==> src/rtl/serial_arith_pkg.sv <==
// Shared definitions for the bit-serial arithmetic blocks.
package serial_arith_pkg;

    localparam int SERIAL_WIDTH = 8;

    typedef enum logic [1:0] {
        ST_IDLE = 2'd0,
        ST_RUN  = 2'd1,
        ST_DONE = 2'd2
    } serial_state_t;

endpackage

==> src/rtl/serial_sub_cell.sv <==
// One-bit full subtractor: d = a - b - bin, bout set when the column borrows.
module serial_sub_cell (
    input  logic a,
    input  logic b,
    input  logic bin,
    output logic d,
    output logic bout
);

    assign d    = a ^ b ^ bin;
    assign bout = (~a & b) | (~(a ^ b) & bin);

endmodule

==> src/rtl/serial_half_subtractor.sv <==
// Bit-serial LSB-first subtractor: streams A and B in, presents A - B and the
// final borrow as a parallel word over a valid/ready handshake.
//
// state   | meaning
// --------+---------------------------------------------------------
// ST_IDLE | waiting for start; no input accepted, no result offered
// ST_RUN  | accepting bit pairs, borrow chained through br
// ST_DONE | diff/borrow offered until out_ready
module serial_half_subtractor
    import serial_arith_pkg::*;
#(
    parameter int WIDTH = SERIAL_WIDTH
) (
    input  logic             clk,
    input  logic             rst,
    input  logic             start,
    input  logic             in_valid,
    input  logic             a_bit,
    input  logic             b_bit,
    output logic             in_ready,
    output logic             out_valid,
    input  logic             out_ready,
    output logic [WIDTH-1:0] diff,
    output logic             borrow
);

    localparam int CNT_W = $clog2(WIDTH + 1);
    localparam logic [CNT_W-1:0] CNT_LAST = CNT_W'(WIDTH - 1);

    serial_state_t    state;
    logic [CNT_W-1:0] cnt;
    logic [WIDTH-1:0] sr;
    logic [WIDTH-1:0] sr_next;
    logic             br;
    logic             d;
    logic             bout;

    serial_sub_cell u_cell (
        .a    (a_bit),
        .b    (b_bit),
        .bin  (br),
        .d    (d),
        .bout (bout)
    );

    // Bits arrive LSB first, so after WIDTH right shifts bit 0 sits at sr[0].
    assign sr_next = {d, sr[WIDTH-1:1]};

    assign in_ready  = (state == ST_RUN);
    assign out_valid = (state == ST_DONE);

    always_ff @(posedge clk) begin
        if (rst) begin
            state  <= ST_IDLE;
            cnt    <= '0;
            sr     <= '0;
            br     <= 1'b0;
            diff   <= '0;
            borrow <= 1'b0;
        end else begin
            case (state)
                ST_IDLE: begin
                    if (start) begin
                        state <= ST_RUN;
                        cnt   <= '0;
                        sr    <= '0;
                        br    <= 1'b0;
                    end
                end
                ST_RUN: begin
                    if (in_valid) begin
                        sr  <= sr_next;
                        cnt <= cnt + CNT_W'(1);
                        br  <= bout;
                        if (cnt == CNT_LAST) begin
                            state  <= ST_DONE;
                            diff   <= sr_next;
                            borrow <= bout;
                        end
                    end
                end
                ST_DONE: begin
                    if (out_ready) begin
                        state <= ST_IDLE;
                    end
                end
                default: state <= ST_IDLE;
            endcase
        end
    end

endmodule

==> config.mk <==
export PLATFORM = ihp-sg13g2
export DESIGN_NAME = serial_half_subtractor
export DESIGN_NICKNAME = d
export VERILOG_FILES = /design/src/rtl/serial_arith_pkg.sv /design/src/rtl/serial_sub_cell.sv /design/src/rtl/serial_half_subtractor.sv
export SDC_FILE = /design/constraint.sdc
export NUM_CORES = 1
export LEC_CHECK = 0
export BUFFER_PORTS_ARGS = -buffer_cell sg13g2_buf_4
export CORE_MARGIN = 20
export CORE_UTILIZATION = 39
export CTS_CLUSTER_SIZE = 7
export DETAILED_ROUTE_END_ITERATION = 16
export PLACE_DENSITY = 0.69
export SYNTH_ARGS = -nofsm -noshare
export SYNTH_HDL_FRONTEND = slang
export SYNTH_SLANG_ARGS = --single-unit
==> constraint.sdc <==
create_clock -name clk -period 1.2 [get_ports clk]
set_input_delay 0.18 -clock clk [delete_from_list [all_inputs] [get_ports clk]]
set_output_delay 0.18 -clock clk [all_outputs]
set_load 0.02 [all_outputs]
-- Word-level counts from Yosys, hierarchy flattened
Index checks and enable logic that the tools add are counted.
- add/subtract/negate cells: 1
- multipliers: 0
- divide/modulo/power cells: 0
- $lt $le $gt $ge: 0
- equality and inequality tests: 7
- shift operators: 0
- multiplexer cells: 14
- bitwise gates (word level): 7
- reductions and logical operators: 5
- operator list (kind ; count):
    8-bit two-way mux ; 2
    8-bit one-hot mux with 2 select lines ; 1
    2-bit two-way mux ; 4
    4-bit two-way mux ; 2
    4-bit one-hot mux with 2 select lines ; 1
    2-bit one-hot mux with 3 select lines ; 1
    3-bit AND reduction ; 2
    4-bit by 1-bit adder with 4-bit output, second input constant ; 1
    4-bit by 3-bit == test with 1-bit output, second input constant ; 1
    2-bit by 1-bit != test with 1-bit output, second input constant ; 2
    2-bit != test, second input constant ; 2
    4-bit AND reduction ; 1
    1-bit AND ; 2
    2-bit by 1-bit == test with 1-bit output, second input constant ; 1
    2-bit == test, second input constant ; 1
    2-bit logical NOT ; 1
    1-bit two-way mux ; 2
    1-bit inverter ; 2
    1-bit one-hot mux with 2 select lines ; 1
    2-bit nonzero test ; 1
    1-bit XOR ; 2
    1-bit OR ; 1
- bits in registers: 24
- bits in latches: 0
- RAM bits: 0
- ROM bits: 0
- input bits: 7
- output and inout port bits: 11
- logic and storage cells: 40
- memories: 0

-- Depth between registers and ports, before layout
- depth in word-level cells: 6
- depth in mapped cells: 6
- gate-level depth less buffers: 4

-- By module
Synthesis repeated with hierarchy kept, for this count alone.
- cell total of the unflattened synthesis: 109
- area, all modules: 1968.2 um2
- modules (own cells, without submodules) (module ; times used ; cells an instance ; area each (um2) ; seq. area each (um2)):
    serial_half_subtractor ; 1 ; 104 ; 1915.6 ; 1126.7
    serial_sub_cell ; 1 ; 5 ; 52.6 ; 0.0

-- Worst setup path before layout
Ideal clock, no wire load.
- path kind: register to register
- start: register state[0]
- end: register diff[1]
- library setup time: 0.126 ns
- data arrival time: 0.790 ns
- required time: 1.074 ns
- slack: 0.284 ns
- stages on the path, launching flop included: 7
- path buffers: 2
- period minus slack after synthesis: 0.916 ns
- cell sequence: dfrbpq_1 buf_8 nand3b_1 or3_1 buf_8 nand2_2 a21oi_1
- word-level cells in the longest chain between the ends: 2
- RTL lines (item ; RTL line ; RTL):
    start, declared ; serial_half_subtractor.sv:30 ; serial_state_t state;
    start signal, assigned ; serial_half_subtractor.sv:54 ; state <= ST_IDLE;
    start signal, assigned ; serial_half_subtractor.sv:64 ; state <= ST_RUN;
    start signal, assigned ; serial_half_subtractor.sv:76 ; state <= ST_DONE;
    2-bit by 1-bit == test with 1-bit output ; serial_half_subtractor.sv:61 ; case (state)
    3-bit AND reduction (no source line) ; - ;
    end signal, assigned ; serial_half_subtractor.sv:77 ; diff <= sr_next;
    end, declared ; serial_half_subtractor.sv:23 ; output logic [WIDTH-1:0] diff,
No other way between the ends.
A chain may end at the register's enable or synchronous reset.

-- Final worst setup path
- start: register state[1]
- end: register diff[5]
Same word-level chain as after synthesis.

==> impl_metrics.json <==
{
  "finalCritPeriodShare_pct": 87.1,
  "p_int_mw": 1.23,
  "cp_num_buf_inv": 1,
  "hold_path.class": "in -> reg",
  "p_switching_mw": 0.204,
  "avgRoutedWirePerCell_um": 20.2,
  "clock-sinks": 23,
  "critical_path_class": "reg -> reg",
  "grt-ovfl-total": 0,
  "via_per_inst": 5.31,
  "root_buffer": "buf_4",
  "drc": 0,
  "dieArea_sq_um": 12400,
  "post-cts-setup-buffers": 0,
  "comb_power_share_pct": 5.1,
  "initial_core_util_pct": 41.2,
  "drv_fanout": 0,
  "min_period_ns": 1.05,
  "hold_violations": 0,
  "htreeDepth": 2,
  "dr_wl_metal4_um": 17,
  "crit_arrival_ns": 1.11,
  "rows": 18,
  "metal2Wirelength_um": 1700,
  "p_sw_share_pct": 14.2,
  "p_leak_nw": 156,
  "hpwlAfterDp_um": 2580,
  "grt_pass1_wl_um": 5270,
  "p_seq_share_pct": 73.0,
  "maxSlewViolCount": 0,
  "critPathRequiredTime_ns": 1.27,
  "tightest_slew_ns": 0.260,
  "syn_area_sq_um": 1980,
  "power.density_nw_per_um2": 589,
  "r2r_setup_slack_ns": 0.15,
  "cts_resized": 0,
  "cts_made_buffers": 5,
  "synth_cell_types": 25,
  "grt_max_degree": 9,
  "yosysWarnings": 1,
  "finalNetCount": 163,
  "finalSetupTns_ns": 0,
  "yosysSeqAreaShare_pct": 57.0,
  "peakVddDrop_v": 0.00520,
  "totalWireLength_um": 3130,
  "core-area_sq_um": 4800,
  "crit_chain": "nand3b_1 -> or3_1 -> buf_4 -> nand2_2 -> a21oi_1",
  "num_io_pins": 18,
  "die_w_um": 111,
  "fin_skew_ns": 0.00510,
  "run_status": "completed",
  "worst_setup_path_start_kind": "flip-flop",
  "die_y_um": 111,
  "setup_viol": 0,
  "cts_tree": "built",
  "cts_max_path_buffers": 2,
  "cp-end-kind": "flip-flop",
  "clkTransAtPathRegs_ns": 0.05,
  "dp.cells": 149,
  "maxCapViolCount": 0,
  "tapCellCount": 0,
  "rsz0062_at_grt": "no",
  "drtIter0Drc": 39,
  "cpMaxStageDelayCell": "or3_1",
  "fill_cells": 290,
  "drtAntennaViolNets": 0,
  "antenna_found_initial": 0,
  "max_freq_ghz": 0.957,
  "gp_congestion": 0.478,
  "relSlewSlack_pct": 89.6,
  "vias": 823,
  "stdcell_count": 155,
  "synthCells": 110,
  "drtPass1Iterations": 4,
  "cp_max_fo": 7,
  "max_stage_delay_ns": 0.26,
  "wl_metal3_um": 1410,
  "pwr-share-clk_pct": 21.9,
  "layout-drive-gt1-share_pct": 20.6,
  "syn_to_final_growth_pct": 23.2,
  "ctsHoldBuffers": 0,
  "worstSkewPairLatency_ns": 0.19,
  "grt_use_total_pct": 3.93,
  "synth_area_per_cell_sq_um": 18.0,
  "antennaDiodeCount": 0,
  "synth-seq-cells": 23,
  "utilization_pct": 50.7,
  "io_buffers": 17,
  "critical_path.top_delay_family": "simple AND/OR/NAND/NOR gates",
  "grt_pass1_vias": 865
}
[cell usage after synthesis (all sizes together)]
library cell	n	area share, %
and2	1	0.46
nand2b	3	1.4
a21o	1	0.64
buf	5	3.5
nand2	19	8.3
or3	1	0.64
xnor2	3	2.2
mux2	2	1.9
nor2	10	3.7
nand4	1	0.55
nand3b	1	0.64
a21oi	10	4.6
nor3	3	1.7
xor2	1	0.73
tiehi	1	0.37
nand3	4	1.8
dfrbpq	23	57
o21ai	5	2.3
inv	3	0.83
nor2b	5	2.3
a22oi	8	4.4
[power groups by stage]
stage                     Clock, mW  Combinational, mW  Sequential (mW)
after floorplan                   0             0.0512             1.06
after global placement            0             0.0704             1.06
after detailed placement          0             0.0720             1.06
after CTS                     0.329             0.0723             1.05
after global routing          0.351             0.0817             1.05
final                         0.314             0.0729             1.05
[layout by cell type (no fill, tap or decap), drive strengths merged, types with 4 or more instances in the layout]
master	n
buf	27
dfrbpq	23
tiehi	23
nand2	19
nor2	10
a21oi	10
a22oi	8
nor2b	5
o21ai	5
inv	4
nand3	4
[final timing paths]
path | from | endpoint | depth (start not counted)
setup / recovery | state[1]$_SDFFE_PP0P_ | diff[5]$_SDFFE_PP0P_ | 5
setup reg to reg | state[1]$_SDFFE_PP0P_ | diff[5]$_SDFFE_PP0P_ | 5
hold reg to reg | sr[1]$_SDFFE_PP0P_ | diff[0]$_SDFFE_PP0P_ | 2
hold / removal | rst | cnt[0]$_SDFFE_PP0P_ | 2
[layout make-up]
| cell class | instances | area [sq um] | area share (%) |
|---|---|---|---|
| clock buffer | 5 | 72.6 | 2.98 |
| clock inverter | 1 | 5.44 | 0.224 |
| sequential | 23 | 1130 | 46.3 |
| tie | 23 | 167 | 6.86 |
| multi-input combinational | 78 | 757 | 31.1 |
| timing repair buffer | 22 | 290 | 11.9 |
| inverter | 3 | 16.3 | 0.671 |
[flip-flops by register name, summed over array words and instances, names as in the netlist]
signal  cells
br          1
diff        8
cnt         4
borrow      1
sr          7
state       2
[through the flow]
stage | instance area [sq um] | power (mW) | hold slack (ns) | worst slack, ns
after floorplan | 2140 | 1.11 | 0.274 | 0.284
after CTS | 2430 | 1.45 | 0.130 | 0.156
after detailed placement | 2360 | 1.13 | 0.286 | 0.155
after global routing | 2430 | 1.48 | 0.128 | 0.0755
final | 2430 | 1.43 | 0.135 | 0.155
after global placement | 2360 | 1.13 | 0.292 | 0.179
[metal layers]
layer / GRT usage, % / up-vias / part of all wire (%)
Metal5: 0 / - / 0
Metal4: 0 / 0 / 0.54
Metal2: 9.87 / 360 / 54
Metal3: 6.31 / 4 / 45
Metal1: - / 459 / -
[worst reg2reg max path: stages, from the launching register on]
cell	delay [ns]
dfrbpq_1	0.22
nand3b_1	0.22
or3_1	0.26
buf_4	0.13
nand2_2	0.04
a21oi_1	0.06
[logic make-up (layout without fill, tap and decap cells)]
logic type | Yosys count | in the layout | synth area share (%)
AND/OR/NAND/NOR | 48 | 48 | 21.5
AO/OA/AOI/OAI | 24 | 24 | 11.9
flip-flops | 23 | 23 | 57.0
buffers and inverters | 8 | 31 | 4.32
XOR/XNOR | 4 | 4 | 2.94
multiplexers | 2 | 2 | 1.93
other | 1 | 23 | 0.367
Power figures use the tool's default switching activity.
